## src/rtl/opt_rr_scheduler.sv

```systemverilog
// Round-robin scheduler granting one optical output port to one of
// P_CHANNEL_NUM requesters, with switch reconfiguration handshake,
// bounded hold time and a guard dead-time between grants.
//
// Ports:
//   i_clk          rising-edge clock
//   i_rst_n        asynchronous active-low reset
//   i_req          per-channel request level
//   i_release      per-channel release (only the grantee's bit counts)
//   i_reconf_done  pulse: optical path settled (honoured in WAIT_CFG only)
//   o_grant        registered one-hot grant, zero when idle
//   o_grant_valid  grantee owns the settled path
//   o_reconf_start one-cycle pulse asking the configurator to switch
//   o_timeout      one-cycle pulse on a forced hold termination
//   o_busy         high in every state except IDLE
module opt_rr_scheduler #(
    parameter int unsigned P_CHANNEL_NUM  = 8,
    parameter int unsigned P_MAX_HOLD     = 256,
    parameter int unsigned P_GUARD_CYCLES = 16
) (
    input  logic                     i_clk,
    input  logic                     i_rst_n,
    input  logic [P_CHANNEL_NUM-1:0] i_req,
    input  logic [P_CHANNEL_NUM-1:0] i_release,
    input  logic                     i_reconf_done,
    output logic [P_CHANNEL_NUM-1:0] o_grant,
    output logic                     o_grant_valid,
    output logic                     o_reconf_start,
    output logic                     o_timeout,
    output logic                     o_busy
);

    localparam int unsigned N       = P_CHANNEL_NUM;
    localparam int unsigned HOLD_W  = (P_MAX_HOLD > 1) ? $clog2(P_MAX_HOLD) : 1;
    localparam int unsigned GUARD_W = (P_GUARD_CYCLES > 1) ? $clog2(P_GUARD_CYCLES) : 1;
    localparam logic [HOLD_W-1:0]  HOLD_LAST  = HOLD_W'(P_MAX_HOLD - 1);
    localparam logic [GUARD_W-1:0] GUARD_LAST = GUARD_W'(P_GUARD_CYCLES - 1);

    typedef enum logic [2:0] {
        ST_IDLE,
        ST_ARB,
        ST_WAIT_CFG,
        ST_HOLD,
        ST_GUARD
    } state_t;

    state_t              state_q, state_d;
    logic [N-1:0]        req_q, req_d;
    logic [N-1:0]        prio_q, prio_d;
    logic [N-1:0]        grant_q, grant_d;
    logic                valid_q, valid_d;
    logic                reconf_q, reconf_d;
    logic                timeout_q, timeout_d;
    logic                busy_q, busy_d;
    logic [HOLD_W-1:0]   hold_q, hold_d;
    logic [GUARD_W-1:0]  guard_q, guard_d;

    logic [2*N-1:0]      req_dbl;
    logic [2*N-1:0]      arb_dbl;
    logic [N-1:0]        arb_grant;
    logic [N-1:0]        grant_rot;
    logic                release_hit;
    logic                limit_hit;

    // Wrapping priority search: the subtraction clears the first request at
    // or above the pointer; the doubled vector supplies the wrap-around.
    assign req_dbl   = {req_q, req_q};
    assign arb_dbl   = req_dbl & ~(req_dbl - {{N{1'b0}}, prio_q});
    assign arb_grant = arb_dbl[N-1:0] | arb_dbl[2*N-1:N];

    // Next priority pointer: one above the channel just served.
    assign grant_rot = {grant_q[N-2:0], grant_q[N-1]};

    assign release_hit = |(i_release & grant_q);
    assign limit_hit   = (hold_q == HOLD_LAST);

    // Next-state and next-output logic.
    always_comb begin
        state_d   = state_q;
        req_d     = req_q;
        prio_d    = prio_q;
        grant_d   = grant_q;
        valid_d   = valid_q;
        reconf_d  = 1'b0;
        timeout_d = 1'b0;
        hold_d    = hold_q;
        guard_d   = guard_q;

        unique case (state_q)
            ST_IDLE: begin
                if (|i_req) begin
                    req_d   = i_req;
                    state_d = ST_ARB;
                end
            end
            ST_ARB: begin
                if (|arb_grant) begin
                    grant_d  = arb_grant;
                    reconf_d = 1'b1;
                    state_d  = ST_WAIT_CFG;
                end else begin
                    // Unreachable with a captured non-zero request.
                    grant_d = '0;
                    state_d = ST_IDLE;
                end
            end
            ST_WAIT_CFG: begin
                if (i_reconf_done) begin
                    valid_d = 1'b1;
                    hold_d  = '0;
                    state_d = ST_HOLD;
                end
            end
            ST_HOLD: begin
                if (release_hit || limit_hit) begin
                    // A release in the limit cycle wins over the timeout.
                    timeout_d = limit_hit & ~release_hit;
                    prio_d    = grant_rot;
                    grant_d   = '0;
                    valid_d   = 1'b0;
                    guard_d   = '0;
                    state_d   = ST_GUARD;
                end else begin
                    hold_d = hold_q + HOLD_W'(1);
                end
            end
            ST_GUARD: begin
                if (guard_q == GUARD_LAST) begin
                    state_d = ST_IDLE;
                end else begin
                    guard_d = guard_q + GUARD_W'(1);
                end
            end
            default: begin
                state_d = ST_IDLE;
                grant_d = '0;
                valid_d = 1'b0;
            end
        endcase

        busy_d = (state_d != ST_IDLE);
    end

    // State and output registers.
    always_ff @(posedge i_clk or negedge i_rst_n) begin
        if (!i_rst_n) begin
            state_q   <= ST_IDLE;
            req_q     <= '0;
            prio_q    <= N'(1);
            grant_q   <= '0;
            valid_q   <= 1'b0;
            reconf_q  <= 1'b0;
            timeout_q <= 1'b0;
            busy_q    <= 1'b0;
            hold_q    <= '0;
            guard_q   <= '0;
        end else begin
            state_q   <= state_d;
            req_q     <= req_d;
            prio_q    <= prio_d;
            grant_q   <= grant_d;
            valid_q   <= valid_d;
            reconf_q  <= reconf_d;
            timeout_q <= timeout_d;
            busy_q    <= busy_d;
            hold_q    <= hold_d;
            guard_q   <= guard_d;
        end
    end

    assign o_grant        = grant_q;
    assign o_grant_valid  = valid_q;
    assign o_reconf_start = reconf_q;
    assign o_timeout      = timeout_q;
    assign o_busy         = busy_q;

endmodule

```

## config.mk

```make
export PLATFORM = ihp-sg13g2
export DESIGN_NAME = opt_rr_scheduler
export DESIGN_NICKNAME = d
export VERILOG_FILES = /design/src/rtl/opt_rr_scheduler.sv
export SDC_FILE = /design/constraint.sdc
export NUM_CORES = 1
export LEC_CHECK = 0
export BUFFER_PORTS_ARGS = -buffer_cell sg13g2_buf_2
export CORE_UTILIZATION = 30
export CTS_CLUSTER_SIZE = 4
export DETAILED_ROUTE_END_ITERATION = 12
export PLACE_DENSITY = 0.57
export SLEW_MARGIN = 15
export SYNTH_ARGS = -nofsm -noshare
export SYNTH_HDL_FRONTEND = slang
export SYNTH_SLANG_ARGS = --single-unit
```

## constraint.sdc

```tcl
create_clock -name i_clk -period 1.9 [get_ports i_clk]
set_clock_uncertainty 0.15 [all_clocks]
set_input_delay 0.285 -clock i_clk [delete_from_list [all_inputs] [get_ports i_clk]]
set_output_delay 0.285 -clock i_clk [all_outputs]
set_load 0.01 [all_outputs]
```

## ihp-sg13g2_excerpts/config.mk

```make
# Some lines of ihp-sg13g2/config.mk
# The design's config.mk overrides what is set with ?=.
export DONT_USE_CELLS += \
sg13g2_lgcp_1 \
sg13g2_sighold \
sg13g2_slgcp_1 \
sg13g2_dfrbp_2
export IO_PLACER_V ?= Metal2
export IO_PLACER_H ?= Metal3
export MIN_ROUTING_LAYER    ?= Metal2
export MAX_ROUTING_LAYER    ?= Metal5
```

## ihp-sg13g2_excerpts/tech.lef

```lef
# Some lines of ihp-sg13g2/lef/sg13g2_tech.lef
LAYER Metal2
  TYPE ROUTING ;
  DIRECTION VERTICAL ;
  PITCH 0.48 ;
  WIDTH 0.20 ;
END Metal2
LAYER Metal3
  TYPE ROUTING ;
  DIRECTION HORIZONTAL ;
  PITCH 0.42 ;
  WIDTH 0.20 ;
END Metal3
LAYER Metal4
  TYPE ROUTING ;
  DIRECTION VERTICAL ;
  PITCH 0.48 ;
  WIDTH 0.20 ;
END Metal4
LAYER Metal5
  TYPE ROUTING ;
  DIRECTION HORIZONTAL ;
  PITCH 0.42 ;
  WIDTH 0.20 ;
END Metal5
# Some lines of ihp-sg13g2/lef/sg13g2_stdcell.lef
SITE CoreSite
  CLASS CORE ;
  SIZE 0.48 BY 3.78 ;
END CoreSite
```

## ihp-sg13g2_excerpts/setRC.tcl

```tcl
# Some lines of ihp-sg13g2/setRC.tcl
# kohm/um and pF/um, for estimates until the routed wires are extracted.
set_layer_rc -layer Metal2 -resistance 2.53519E-03 -capacitance 1.69121E-04
set_layer_rc -layer Metal3 -resistance 1.54329E-03 -capacitance 1.82832E-04
set_layer_rc -layer Metal4 -resistance 6.31424E-04 -capacitance 1.66454E-04
set_layer_rc -layer Metal5 -resistance 6.84051E-04 -capacitance 8.57431E-05
set_wire_rc -signal -resistance 2.07259E-03 -capacitance 1.73072E-04
set_wire_rc -clock -resistance 2.48603E-03 -capacitance 1.44812E-04
```

## ihp-sg13g2_excerpts/cells.lib

```liberty
/* Excerpt of the cell library that the flow read, with its values unchanged. It holds, for a
   selection of cell families, the type with the most total area after synthesis of run 1. It also
   covers part of the worst setup path after layout of run 1. Delay tables are given for some arcs
   of that path, cut to the rows and columns near its slews and loads. Where several tables fit an
   arc's edges, the slowest sets its delay; tables that set no delay on this path are left out.
   Other cells, attributes and tables are omitted. */
/* ihp-sg13g2/lib/sg13g2_stdcell_typ_1p20V_25C.lib */
library (sg13g2_stdcell_typ_1p20V_25C) {
  delay_model : table_lookup;
  capacitive_load_unit (1,pf);
  leakage_power_unit : "1pW";
  time_unit : "1ns";
  voltage_unit : "1V";
  nom_temperature : 25;
  nom_voltage : 1.2;
  operating_conditions (sg13g2_stdcell_typ_1p20V_25C) {
    process : 1;
    temperature : 25;
    voltage : 1.2;
  }
  lu_table_template (TIMING_DELAY_7x7ds1) {
    variable_1 : input_net_transition;
    variable_2 : total_output_net_capacitance;
  }
  cell (sg13g2_a21oi_1) {
    area : 9.072;
    cell_leakage_power : 114.477;
    pin (Y) {
      direction : "output";
      function : "!((A1*A2)+B1)";
      max_capacitance : 0.3;
    }
    pin (A1) {
      direction : "input";
      capacitance : 0.00301392;
    }
    pin (A2) {
      direction : "input";
      capacitance : 0.00304949;
    }
    pin (B1) {
      direction : "input";
      capacitance : 0.00287829;
    }
  }
  cell (sg13g2_a221oi_1) {
    area : 14.5152;
    pin (Y) {
      direction : "output";
      function : "!((A1*A2)+(B1*B2)+C1)";
      max_capacitance : 0.3;
      timing () {
        related_pin : "B2";
        timing_sense : negative_unate;
        timing_type : combinational;
        when : "(A1 * !A2 * B1 * !C1)";
        cell_rise (TIMING_DELAY_7x7ds1) {
          index_1 ("0.0186, 0.0966");
          index_2 ("0.001, 0.0234, 0.039");
          values ( \
            "0.107336, 0.3069, 0.444153", \
            "0.136267, 0.33759, 0.475176" \
          );
        }
      }
    }
    pin (A1) {
      direction : "input";
      capacitance : 0.00296655;
    }
    pin (A2) {
      direction : "input";
      capacitance : 0.00300247;
    }
    pin (B1) {
      direction : "input";
      capacitance : 0.00292453;
    }
    pin (B2) {
      direction : "input";
      capacitance : 0.00302059;
    }
    pin (C1) {
      direction : "input";
      capacitance : 0.0028559;
    }
  }
  cell (sg13g2_and4_1) {
    area : 14.5152;
    pin (X) {
      direction : "output";
      function : "(A*B*C*D)";
      max_capacitance : 0.3;
      timing () {
        related_pin : "B";
        timing_sense : positive_unate;
        timing_type : combinational;
        cell_rise (TIMING_DELAY_7x7ds1) {
          index_1 ("0.0186, 0.0966");
          index_2 ("0.001, 0.0234, 0.039");
          values ( \
            "0.127583, 0.210797, 0.255763", \
            "0.157046, 0.240545, 0.285983" \
          );
        }
      }
    }
    pin (A) {
      direction : "input";
      capacitance : 0.00236977;
    }
    pin (B) {
      direction : "input";
      capacitance : 0.00249579;
    }
    pin (C) {
      direction : "input";
      capacitance : 0.00249119;
    }
    pin (D) {
      direction : "input";
      capacitance : 0.00249915;
    }
  }
  cell (sg13g2_buf_1) {
    area : 7.2576;
    pin (X) {
      direction : "output";
      function : "A";
      max_capacitance : 0.3;
      timing () {
        related_pin : "A";
        timing_sense : positive_unate;
        timing_type : combinational;
        cell_rise (TIMING_DELAY_7x7ds1) {
          index_1 ("0.0186, 0.0966");
          index_2 ("0.001, 0.0234");
          values ( \
            "0.0497009, 0.115315", \
            "0.0829743, 0.149228" \
          );
        }
      }
    }
    pin (A) {
      direction : "input";
      capacitance : 0.00226339;
    }
  }
  cell (sg13g2_dfrbpq_1) {
    area : 48.9888;
    cell_leakage_power : 510.516;
    pin (Q) {
      direction : "output";
      function : "IQ";
      max_capacitance : 0.3;
    }
    pin (CLK) {
      direction : "input";
      capacitance : 0.00276968;
    }
    pin (D) {
      direction : "input";
      capacitance : 0.00141962;
    }
    pin (RESET_B) {
      direction : "input";
      capacitance : 0.00508666;
    }
    ff (IQ,IQN) {
      clear : "RESET_B'";
      clocked_on : "CLK";
      next_state : "D";
    }
  }
  cell (sg13g2_dfrbpq_2) {
    area : 50.8032;
    pin (Q) {
      direction : "output";
      function : "IQ";
      max_capacitance : 0.6;
      timing () {
        related_pin : "CLK";
        timing_sense : non_unate;
        timing_type : rising_edge;
        cell_fall (TIMING_DELAY_7x7ds1) {
          index_1 ("0.0186, 0.0966");
          index_2 ("0.001, 0.0468");
          values ( \
            "0.166796, 0.229169", \
            "0.204373, 0.266674" \
          );
        }
      }
    }
    pin (CLK) {
      direction : "input";
      capacitance : 0.00277906;
    }
    pin (D) {
      direction : "input";
      capacitance : 0.00142328;
    }
    pin (RESET_B) {
      direction : "input";
      capacitance : 0.00513072;
    }
    ff (IQ,IQN) {
      clear : "RESET_B'";
      clocked_on : "CLK";
      next_state : "D";
    }
  }
  cell (sg13g2_nand2_1) {
    area : 7.2576;
    cell_leakage_power : 81.2456;
    pin (Y) {
      direction : "output";
      function : "!(A*B)";
      max_capacitance : 0.3;
    }
    pin (A) {
      direction : "input";
      capacitance : 0.00288593;
    }
    pin (B) {
      direction : "input";
      capacitance : 0.00297812;
    }
  }
  cell (sg13g2_nand2b_2) {
    area : 14.5152;
    pin (Y) {
      direction : "output";
      function : "!(!A_N*B)";
      max_capacitance : 0.6;
      timing () {
        related_pin : "A_N";
        timing_sense : positive_unate;
        timing_type : combinational;
        cell_fall (TIMING_DELAY_7x7ds1) {
          index_1 ("0.0186, 0.0966");
          index_2 ("0.001, 0.0468");
          values ( \
            "0.0842136, 0.188233", \
            "0.122387, 0.226631" \
          );
        }
      }
    }
    pin (A_N) {
      direction : "input";
      capacitance : 0.00219968;
    }
    pin (B) {
      direction : "input";
      capacitance : 0.00561566;
    }
  }
  cell (sg13g2_nand3_1) {
    area : 9.072;
    pin (Y) {
      direction : "output";
      function : "!(A*B*C)";
      max_capacitance : 0.3;
      timing () {
        related_pin : "A";
        timing_sense : negative_unate;
        timing_type : combinational;
        cell_rise (TIMING_DELAY_7x7ds1) {
          index_1 ("0.0186, 0.0966");
          index_2 ("0.001, 0.0234, 0.039");
          values ( \
            "0.0256186, 0.0893872, 0.132626", \
            "0.0492942, 0.132368, 0.176997" \
          );
        }
      }
    }
    pin (A) {
      direction : "input";
      capacitance : 0.00287977;
    }
    pin (B) {
      direction : "input";
      capacitance : 0.00300949;
    }
    pin (C) {
      direction : "input";
      capacitance : 0.00297917;
    }
  }
  cell (sg13g2_o21ai_1) {
    area : 9.072;
    cell_leakage_power : 126.64;
    pin (Y) {
      direction : "output";
      function : "!((A1+A2)*B1)";
      max_capacitance : 0.3;
      timing () {
        related_pin : "A1";
        timing_sense : negative_unate;
        timing_type : combinational;
        cell_rise (TIMING_DELAY_7x7ds1) {
          index_1 ("0.0186, 0.0966");
          index_2 ("0.001, 0.0234");
          values ( \
            "0.0668415, 0.223627", \
            "0.0953483, 0.256032" \
          );
        }
      }
    }
    pin (A1) {
      direction : "input";
      capacitance : 0.00337155;
    }
    pin (A2) {
      direction : "input";
      capacitance : 0.0033406;
    }
    pin (B1) {
      direction : "input";
      capacitance : 0.00320963;
    }
  }
}
```

After elaboration in Yosys (flattened, before gate mapping). Index checks and enable logic that the tools add are counted.

Add/subtract/negate cells: 3. Equal/unequal tests: 10. Muxes and demuxes: 22. Bitwise gates (word level): 8. Reduce and logical (&&, ||, !) cells: 16.

Operator list (number): 8-bit two-way mux (4); 8-bit one-hot mux with 3 select lines (1); 8-bit OR reduction (3); 16-bit bitwise AND (1); 16-bit inverter (1); 8-bit one-hot mux with 2 select lines (1); 16-bit by 8-bit subtractor with 16-bit output (1); 3-bit one-hot mux with 5 select lines (1); 3-bit two-way mux (4); 3-bit AND reduction (3); 8-bit by 1-bit adder with 8-bit output (second input constant) (1); 8-bit bitwise AND (1); 8-bit equality test (second input constant) (1); 4-bit two-way mux (2); 2-bit != test (second input constant) (4); 8-bit OR (1); 4-bit one-hot mux with 2 select lines (1); 3-bit by 2-bit equality test with 1-bit output (second input constant) (2); 1-bit two-way mux (6); 2-bit AND reduction (3); 3-bit OR reduction (2); 4-bit by 1-bit adder with 4-bit output (second input constant) (1); 4-bit equality test (second input constant) (1); 2-bit nonzero test (2); other kinds (9) (11).

Register bits after elaboration: 43. Input port bits: 19. Output and inout port bits: 12. Logic and storage cells: 69.

Longest topological paths before layout. Gate-level depths: netlist of run 1.

Depth in word-level cells: 8. Depth in mapped cells: 10. Gate-level depth less buffers: 8.

Least setup slack after synthesis of run 1. OpenSTA, ideal clock, no wires.

Path kind: register to register. Start point: reg prio_q[1]. End point: reg busy_q (netlist: o_busy). Setup time: 0.133 ns. Arrival time: 1.322 ns. Setup slack: 0.295 ns. Cell stages (with the launch flop): 11. Clock period less this slack: 1.605 ns. Cell sequence: dfrbpq_1 -> nand2b_2 -> a221oi_1 -> buf_2 -> o21ai_1 -> nand3_1 -> nand4_1 -> buf_4 -> o21ai_1 -> and4_1 -> nand4_1.

Longest elaborated chain between the ends: 8.

RTL lines: start, declared (line 49) `logic [N-1:0] prio_q, prio_d;`; start signal, assigned (line 160) `prio_q <= prio_d;`; 16-bit by 8-bit subtractor with 16-bit output (line 68) `assign arb_dbl = req_dbl & ~(req_dbl - {{N{1'b0}}, prio_q});`; 16-bit inverter (line 68); 16-bit bitwise AND (line 68); 8-bit OR (line 69) `assign arb_grant = arb_dbl[N-1:0] | arb_dbl[2*N-1:N];`; 8-bit OR reduction (line 97) `if (|arb_grant) begin`; 2-bit two-way mux (line 97); 3-bit one-hot mux with 5 select lines (line 89) `unique case (state_q)`; 3-bit nonzero test (line 141) `busy_d = (state_d != ST_IDLE);`; named net busy_d (line 54) `logic busy_q, busy_d;`; end signal, assigned (line 165) `busy_q <= busy_d;`; end, declared (line 54).

The timed path passes the listed nets, and every way through them passes these cells. A chain may end at the register's enable or synchronous reset.

Final worst setup path of run 1. Ends and elaborated chain as after synthesis.

The excerpt's cells in the synthesized netlist of run 1.
Instances and area: dfrbpq_1 (number 43, area of all instances 2106.5 µm²); o21ai_1 (number 48, area of all instances 435.5 µm²); nand2_1 (number 47, area of all instances 341.1 µm²); a21oi_1 (number 20, area of all instances 181.4 µm²); nand3_1 (number 14, area of all instances 127.0 µm²); buf_1 (number 8, area of all instances 58.1 µm²); and4_1 (number 2, area of all instances 29.0 µm²); a221oi_1 (number 1, area of all instances 14.5 µm²); nand2b_2 (number 1, area of all instances 14.5 µm²); other types (20) (number 126, area of all instances 1242.6 µm²); total (number 310, area of all instances 4550.3 µm²).

Slew, load and delay along the final worst setup path of run 1. Loads are pin plus wire capacitance. Wire resistance can move a delay away from a plain table lookup.

Path kind: register to register. Clock arrival at the launching flip-flop: 0.2256 ns.

Arcs: dfrbpq_2 (arc CLK -> Q, edges rise -> fall, wire delay to the input 0.0000 ns, input transition 0.0414 ns, fanout 6, output load 0.0212 pF, cell delay 0.2053 ns, output arrival 0.4309 ns); nand2b_2 (arc A_N -> Y, edges fall -> fall, wire delay to the input 0.0001 ns, input transition 0.0451 ns, fanout 3, output load 0.0141 pF, cell delay 0.1268 ns, output arrival 0.5578 ns); a221oi_1 (arc B2 -> Y, edges fall -> rise, wire delay to the input 0.0001 ns, input transition 0.0604 ns, fanout 2, output load 0.0080 pF, cell delay 0.1856 ns, output arrival 0.7435 ns); buf_2 (arc A -> X, edges rise -> rise, wire delay to the input 0.0001 ns, input transition 0.1647 ns, fanout 6, output load 0.0261 pF, cell delay 0.1544 ns, output arrival 0.8980 ns); buf_1 (arc A -> X, edges rise -> rise, wire delay to the input 0.0004 ns, input transition 0.0662 ns, fanout 1, output load 0.0050 pF, cell delay 0.0816 ns, output arrival 0.9799 ns); o21ai_1 (arc A1 -> Y, edges rise -> fall, wire delay to the input 0.0000 ns, input transition 0.0312 ns, fanout 2, output load 0.0079 pF, cell delay 0.0802 ns, output arrival 1.0601 ns); nand3_1 (arc A -> Y, edges fall -> rise, wire delay to the input 0.0000 ns, input transition 0.0650 ns, fanout 1, output load 0.0034 pF, cell delay 0.0479 ns, output arrival 1.1080 ns); nand4_1 (arc D -> Y, edges rise -> fall, wire delay to the input 0.0000 ns, input transition 0.0408 ns, fanout 1, output load 0.0040 pF, cell delay 0.1146 ns, output arrival 1.2226 ns); buf_4 (arc A -> X, edges fall -> fall, wire delay to the input 0.0000 ns, input transition 0.0919 ns, fanout 4, output load 0.0190 pF, cell delay 0.1101 ns, output arrival 1.3328 ns); o21ai_1 (arc A1 -> Y, edges fall -> rise, wire delay to the input 0.0004 ns, input transition 0.0308 ns, fanout 1, output load 0.0036 pF, cell delay 0.0894 ns, output arrival 1.4226 ns); and4_1 (arc B -> X, edges rise -> rise, wire delay to the input 0.0000 ns, input transition 0.0774 ns, fanout 3, output load 0.0142 pF, cell delay 0.1987 ns, output arrival 1.6213 ns); nand4_1 (arc A -> Y, edges rise -> fall, wire delay to the input 0.0002 ns, input transition 0.0803 ns, fanout 1, output load 0.0032 pF, cell delay 0.0956 ns, output arrival 1.7172 ns).

Arrival time: 1.7172 ns. Required time: 1.8579 ns. Setup slack: 0.1407 ns.

==> results.cfg, run 1 <==
[detailed_routing]
wl_per_cell_um = 24.94
num_vias = 2415
drc_errors = 0
ant_nets = 0
drtIter0Drc = 115
drt_first_pass_iters = 4
drt_wl_total_mm = 9.328
viasPerCell = 6.457

[clocking]
clk_pin_slew_ns = 0.05
htree_levels = 3
cts.path.max_buffers = 2
clk_latency_ns = 0.23
cts_tree = built
cts_sinks = 43
ctsHoldBuffers = 0
cts_root_buf = buf_4
cts_made_buffers = 9

[global_route]
grt-busiest-layer = Metal2
grt_max_degree = 9
antenna_found_initial = 0
use_metal4_pct = 0
grt_use_metal3_pct = 7.589
grt_pass1_wl_mm = 14.70
gr-usage-all-layers_pct = 5.241
grt_overflow = 0
grt_use_metal2_pct = 14.11
grt_pass1_vias = 2314

[logic_synthesis]
ys.flop_type = dfrbpq_1
synth_top_cells_by_area = dfrbpq_1 46%, o21ai_1 9.6%, nand2_1 7.5%, a21oi_1 4.0%, mux2_1 3.6%
ys_types = 29
synth.yosys.seq_area_share_pct = 46.29
netlist_area_mm2 = 0.004551
netlist_instances = 310
synth_top_cell_area_share_pct = 46.29
synthTopCellsByCount = 48 x o21ai_1, 47 x nand2_1, 43 x dfrbpq_1
synth_area_per_cell_um2 = 14.68
synth_most_common_cell = o21ai_1
syn-num-nets = 329
yosys_warnings = 1
synth_top_cell_by_area = dfrbpq_1
ys_ff_latch = 43

[sta]
hold_ws_ns = 0.06566
fin_crit_sh_pct = 92.59
drv_slew = 0
setup_viol = 0
drv_fanout = 0
fmax_mhz = 568.4
finalHoldViolations = 0
setup_tns_ns = 0
rsz0062_at_grt = false
max-slew-margin-rel_pct = 85.44
worstMarginPinSlew_ns = 0.3650
finalCriticalPeriod_ns = 1.759

[worst_setup_path]
worstPathArrival_ns = 1.72
r2r_cells = 11
cp_slowest_cell = dfrbpq_2
end_kind = flop
cp_num_buf_inv = 3
critPathTopFamily = simple AND/OR/NAND/NOR gates
critPathMaxFanout = 6
r2r_start = prio_q[1]
reg2reg_setup_slack_ns = 0.14
slowest_delay_ns = 0.21
r2r_end = o_busy
critPathKind = flop to flop
cp_cell_sequence = nand2b_2 > a221oi_1 > buf_2 > buf_1 > o21ai_1 > nand3_1 > nand4_1 > buf_4 > o21ai_1 > and4_1 > nand4_1
cp.required_ns = 1.86
start_kind = flop

[run]
cap_violations = 0

[layout]
nNetsFinal = 390
nFillCells = 1015
drive_above_1_share_pct = 13.37
n_antenna_cell = 0
design_area_mm2 = 0.005142
syn_to_final_growth_pct = 13.00

[die]
row_count = 32
initial_core_util_pct = 30.62
floorplan.die_area_mm2 = 0.02501
io_pins = 31
die_w_um = 158.2
die_h_um = 158.2
core_area_mm2 = 0.01486
taps = 0

[place]
place_congestion = 0.4632
dp_hpwl_mm = 7.217
place_area_mm2 = 0.004899
io_buffers = 30

[worst_hold_path]
hold_path.class = primary input to flop
hp-start = i_req[3]
hold_end = req_q[3]
hold-path-cell-count = 3

[run_status]
status = completed

[power_and_ir_drop]
cellPowerDensity_mw_per_mm2 = 488.6
ir_drop_uv = 5999
finalPower_w = 0.002512
leakage_nw = 619.6
## stage by stage
stage,std cells,worst slack (ns),utilization (%)
after floorplan,310,0.2955,-
after global placement,351,0.09546,32.96
after detailed placement,351,0.03204,32.96
after CTS,365,0.01197,34.02
after global routing,374,0.008630,34.59
final,374,0.1407,34.59
## registers in the layout, indices dropped and copies added (netlist names)
signal / count
o_grant: 8
o_busy: 1
req_q: 8
guard_q: 4
state_q: 3
o_timeout: 1
o_grant_valid: 1
hold_q: 8
o_reconf_start: 1
prio_q: 8
## cells in the final DEF (no fill, tap or decap), drive strengths merged
cell type,n
nor2b,7
a21o,3
inv,23
buf,69
dfrbpq,43
nor4,8
nand3b,5
nand3,14
or2,6
nand2b,11
a21oi,20
nand4,7
and2,9
and3,1
a22oi,7
nor3,8
or4,2
or3,1
o21ai,48
nor2,19
mux2,9
and4,2
xnor2,4
nand2,47
a221oi,1
## layer usage
metal   wire length (um)  part of all wire, %
Metal3              3631                   39
Metal4               422                  4.5
Metal2              5270                   56
Metal5                 4                0.043
## logic make-up after synthesis
kind of cell | synth area share, %
compound gates | 16.38
xor+xnor | 1.276
buf+inv | 3.948
flops | 46.29
mux | 3.589
simple gates | 28.51
## repair_timing
item	CTS	global route
resized for setup	0	5
setup buffers	0	9
endpoints found under the setup margin	0	9
## worst min-delay path: stages
cell     delay [ns]
buf_2          0.06
nand2_1        0.03
o21ai_1        0.04
## worst max-delay path by stage
stage	from	slack [ns]	cells past startpoint	endpoint
global route	prio_q[1]	0.009	11	o_busy
global placement	prio_q[1]	0.1	9	o_busy
detailed placement	prio_q[1]	0.03	9	o_busy
floorplan	prio_q[1]	0.30	10	o_busy
finish	prio_q[1]	0.14	11	o_busy
CTS	prio_q[1]	0.01	9	o_busy
## layout make-up
class	instances	area [um^2]	share of cell area, %
Clock inverter	5	27.22	0.5293
Sequential cell	43	2110	41.04
Multi-Input combinational cell	239	2270	44.14
Timing Repair Buffer	60	506.2	9.845
Clock buffer	9	130.6	2.541
Inverter	18	97.98	1.905
## power by group
part | total (W) | switching, W | internal, W
registers | 0.00152 | 0.000108 | 0.00142
clock network | 0.000397 | 0.000215 | 0.000182
logic | 0.000591 | 0.000379 | 0.000212
total | 0.00251 | 0.000702 | 0.00181
Power figures use the tool's default switching activity.
==> run 2: changes to the inputs <==
- CORE_UTILIZATION: 30 -> 60
- CTS_BUF_LIST: unset -> sg13g2_buf_2
- PLACE_DENSITY: 0.57 -> 0.93
==> results.cfg, run 2 (synthesized netlist as in run 1, its figures left out) <==
[place]
dp_slack_ns = 0.04837
place_area_mm2 = 0.004939
place_congestion = 0.5392
io_buffers = 30
dp_hpwl_mm = 7.095

[worst_setup_path]
end_kind = flop
critPathMostFrequentCell = a21o_1
critPathTopFamily = simple AND/OR/NAND/NOR gates
critPathKind = flop to flop
start_kind = flop
cp_cell_sequence = nand2b_2 > a221oi_1 > buf_2 > buf_1 > a21o_1 > nand3_1 > a21oi_1 > a21o_1 > and4_1 > nand4_1
slowest_delay_ns = 0.23
critPathMaxFanout = 6
cp_num_buf_inv = 2
worstPathArrival_ns = 1.78
cp_slowest_cell = dfrbpq_1
cp.required_ns = 1.90

[die]
floorplan.die_area_mm2 = 0.01490
core_area_mm2 = 0.007185
die_w_um = 122.1
die_h_um = 122.1
row_count = 22
taps = 0
io_pins = 31
initial_core_util_pct = 63.33

[worst_hold_path]
hold_path.class = primary input to flop

[detailed_routing]
ant_nets = 0
viasPerCell = 6.867
wl_per_cell_um = 24.49
drc_errors = 0
drt_wl_total_mm = 9.184
num_vias = 2575
drtIter0Drc = 291
drt_first_pass_iters = 4

[sta]
fin_crit_sh_pct = 93.55
finalCriticalPeriod_ns = 1.777
drv_fanout = 0
setup_viol = 0
worstMarginPinSlew_ns = 0.2913
finalHoldViolations = 0
drv_slew = 0
setup_ws_ns = 0.1225
fmax_mhz = 562.6
max-slew-margin-rel_pct = 88.38

[global_route]
grt_max_degree = 9
grt_overflow = 0
gr-usage-all-layers_pct = 8.909
grt_pass1_vias = 2325
grt_pass1_wl_mm = 14.54
antenna_found_initial = 0

[power_and_ir_drop]
swShare_pct = 29.22
p_seq_share_pct = 62.1
ir_drop_uv = 5861
clock_power_share_pct = 12.8
finalPower_w = 0.002436
internal_power_w = 0.001724
combPwrFrac_pct = 25.1
p_sw_w = 0.0007120
leakage_nw = 156.0
cellPowerDensity_mw_per_mm2 = 476.9

[clocking]
htree_levels = 3
cts_sinks = 43
cts.path.max_buffers = 2
cts_root_buf = buf_2
clk_pin_slew_ns = 0.08
cts_made_buffers = 9
cts_tree = built
clk_latency_ns = 0.27

[layout]
fin_util_pct = 71.11
final-seq-area_mm2 = 0.002107
drive_above_1_share_pct = 12.00
design_area_mm2 = 0.005109
nNetsFinal = 391
mostFrequentLayoutCells = 48 x o21ai_1, 47 x nand2_1, 43 x dfrbpq_1
multi_input_area_mm2 = 0.002270
layout_commonest_cell = o21ai_1
n_antenna_cell = 0
nFillCells = 343
syn_to_final_growth_pct = 12.28

[run_status]
status = completed

[run]
cap_violations = 0
==> run 2: cell types whose count changed in the layout (fill, tap and decap cells not counted) <==
cell | previous run | this run
buf_4 | 10 | 1
dfrbpq_2 | 2 | 0
buf_2 | 35 | 41
dfrbpq_1 | 41 | 43
buf_1 | 24 | 26
dlygate4sd3_1 | 0 | 2
==> run 2: worst reg2reg max path, delay by kind of cell (launching register included) <==
kind | cells | stage delay [ns]
compound gates | 4 | 0.50
buf+inv | 2 | 0.24
flops | 1 | 0.23
simple gates | 4 | 0.55
==> run 2: worst paths after layout <==
| kind | startpoint | to | cells after the start | slack, ns |
|---|---|---|---|---|
| worst max-delay path | prio_q[1] | o_busy | 10 | 0.12 |
| worst min-delay path | i_req[0] | req_q[0] | 3 | 0.03 |
| worst max register to register | prio_q[1] | o_busy | 10 | 0.12 |
| worst min register to register | hold_q[5] | hold_q[5] | 1 | 0.16 |
| max in group asynchronous | i_rst_n | o_grant[0] | 3 | 1.06 |
| min in group asynchronous | i_rst_n | hold_q[6] | 1 | 0.11 |
==> run 2: per-stage QoR <==
| step | hold slack [ns] | TNS [ns] | instances |
|---|---|---|---|
| 6_report | 0.03285 | 0 | 375 |
| 3_5_place_dp | 0.1430 | 0 | 356 |
| 4_1_cts | 0.01614 | 0 | 370 |
| 5_1_grt | 0.004016 | -0.03725 | 375 |
| 3_3_place_gp | 0.1325 | 0 | 356 |
| 2_1_floorplan | 0.1203 | 0 | 310 |
==> run 2: timing repair <==
action | 4_1_cts | 5_1_grt
endpoints found under the hold margin | 0 | 2
setup buffers | 0 | 3
setup endpoints to repair | 0 | 4
hold buffers | 0 | 2
resized for setup | 0 | 1
==> run 2: area by class of cell <==
type	count	share of cell area, %
clock inverters	5	0.5327
repair buffers	61	10.30
inverters	18	1.918
clock buffers	9	1.598
flip-flops and latches	43	41.23
multi-input cells	239	44.42
==> run 2: power groups by stage <==
stage          Clock, W  Combinational, W  Sequential [W]
6_report       0.000313          0.000612         0.00151
5_1_grt        0.000355          0.000679         0.00152
4_1_cts        0.000320          0.000600         0.00151
3_5_place_dp          0          0.000597         0.00153
3_3_place_gp          0          0.000580         0.00153
2_1_floorplan         0          0.000398         0.00152
==> run 2: layer usage <==
metal | GRT usage (%) | wire (um) | vias to the layer above
Metal1 | - | - | 1243
Metal2 | 22.94 | 4410 | 1171
Metal3 | 13.51 | 3984 | 159
Metal4 | 0.3200 | 783 | 2
Metal5 | 0 | 5 | -
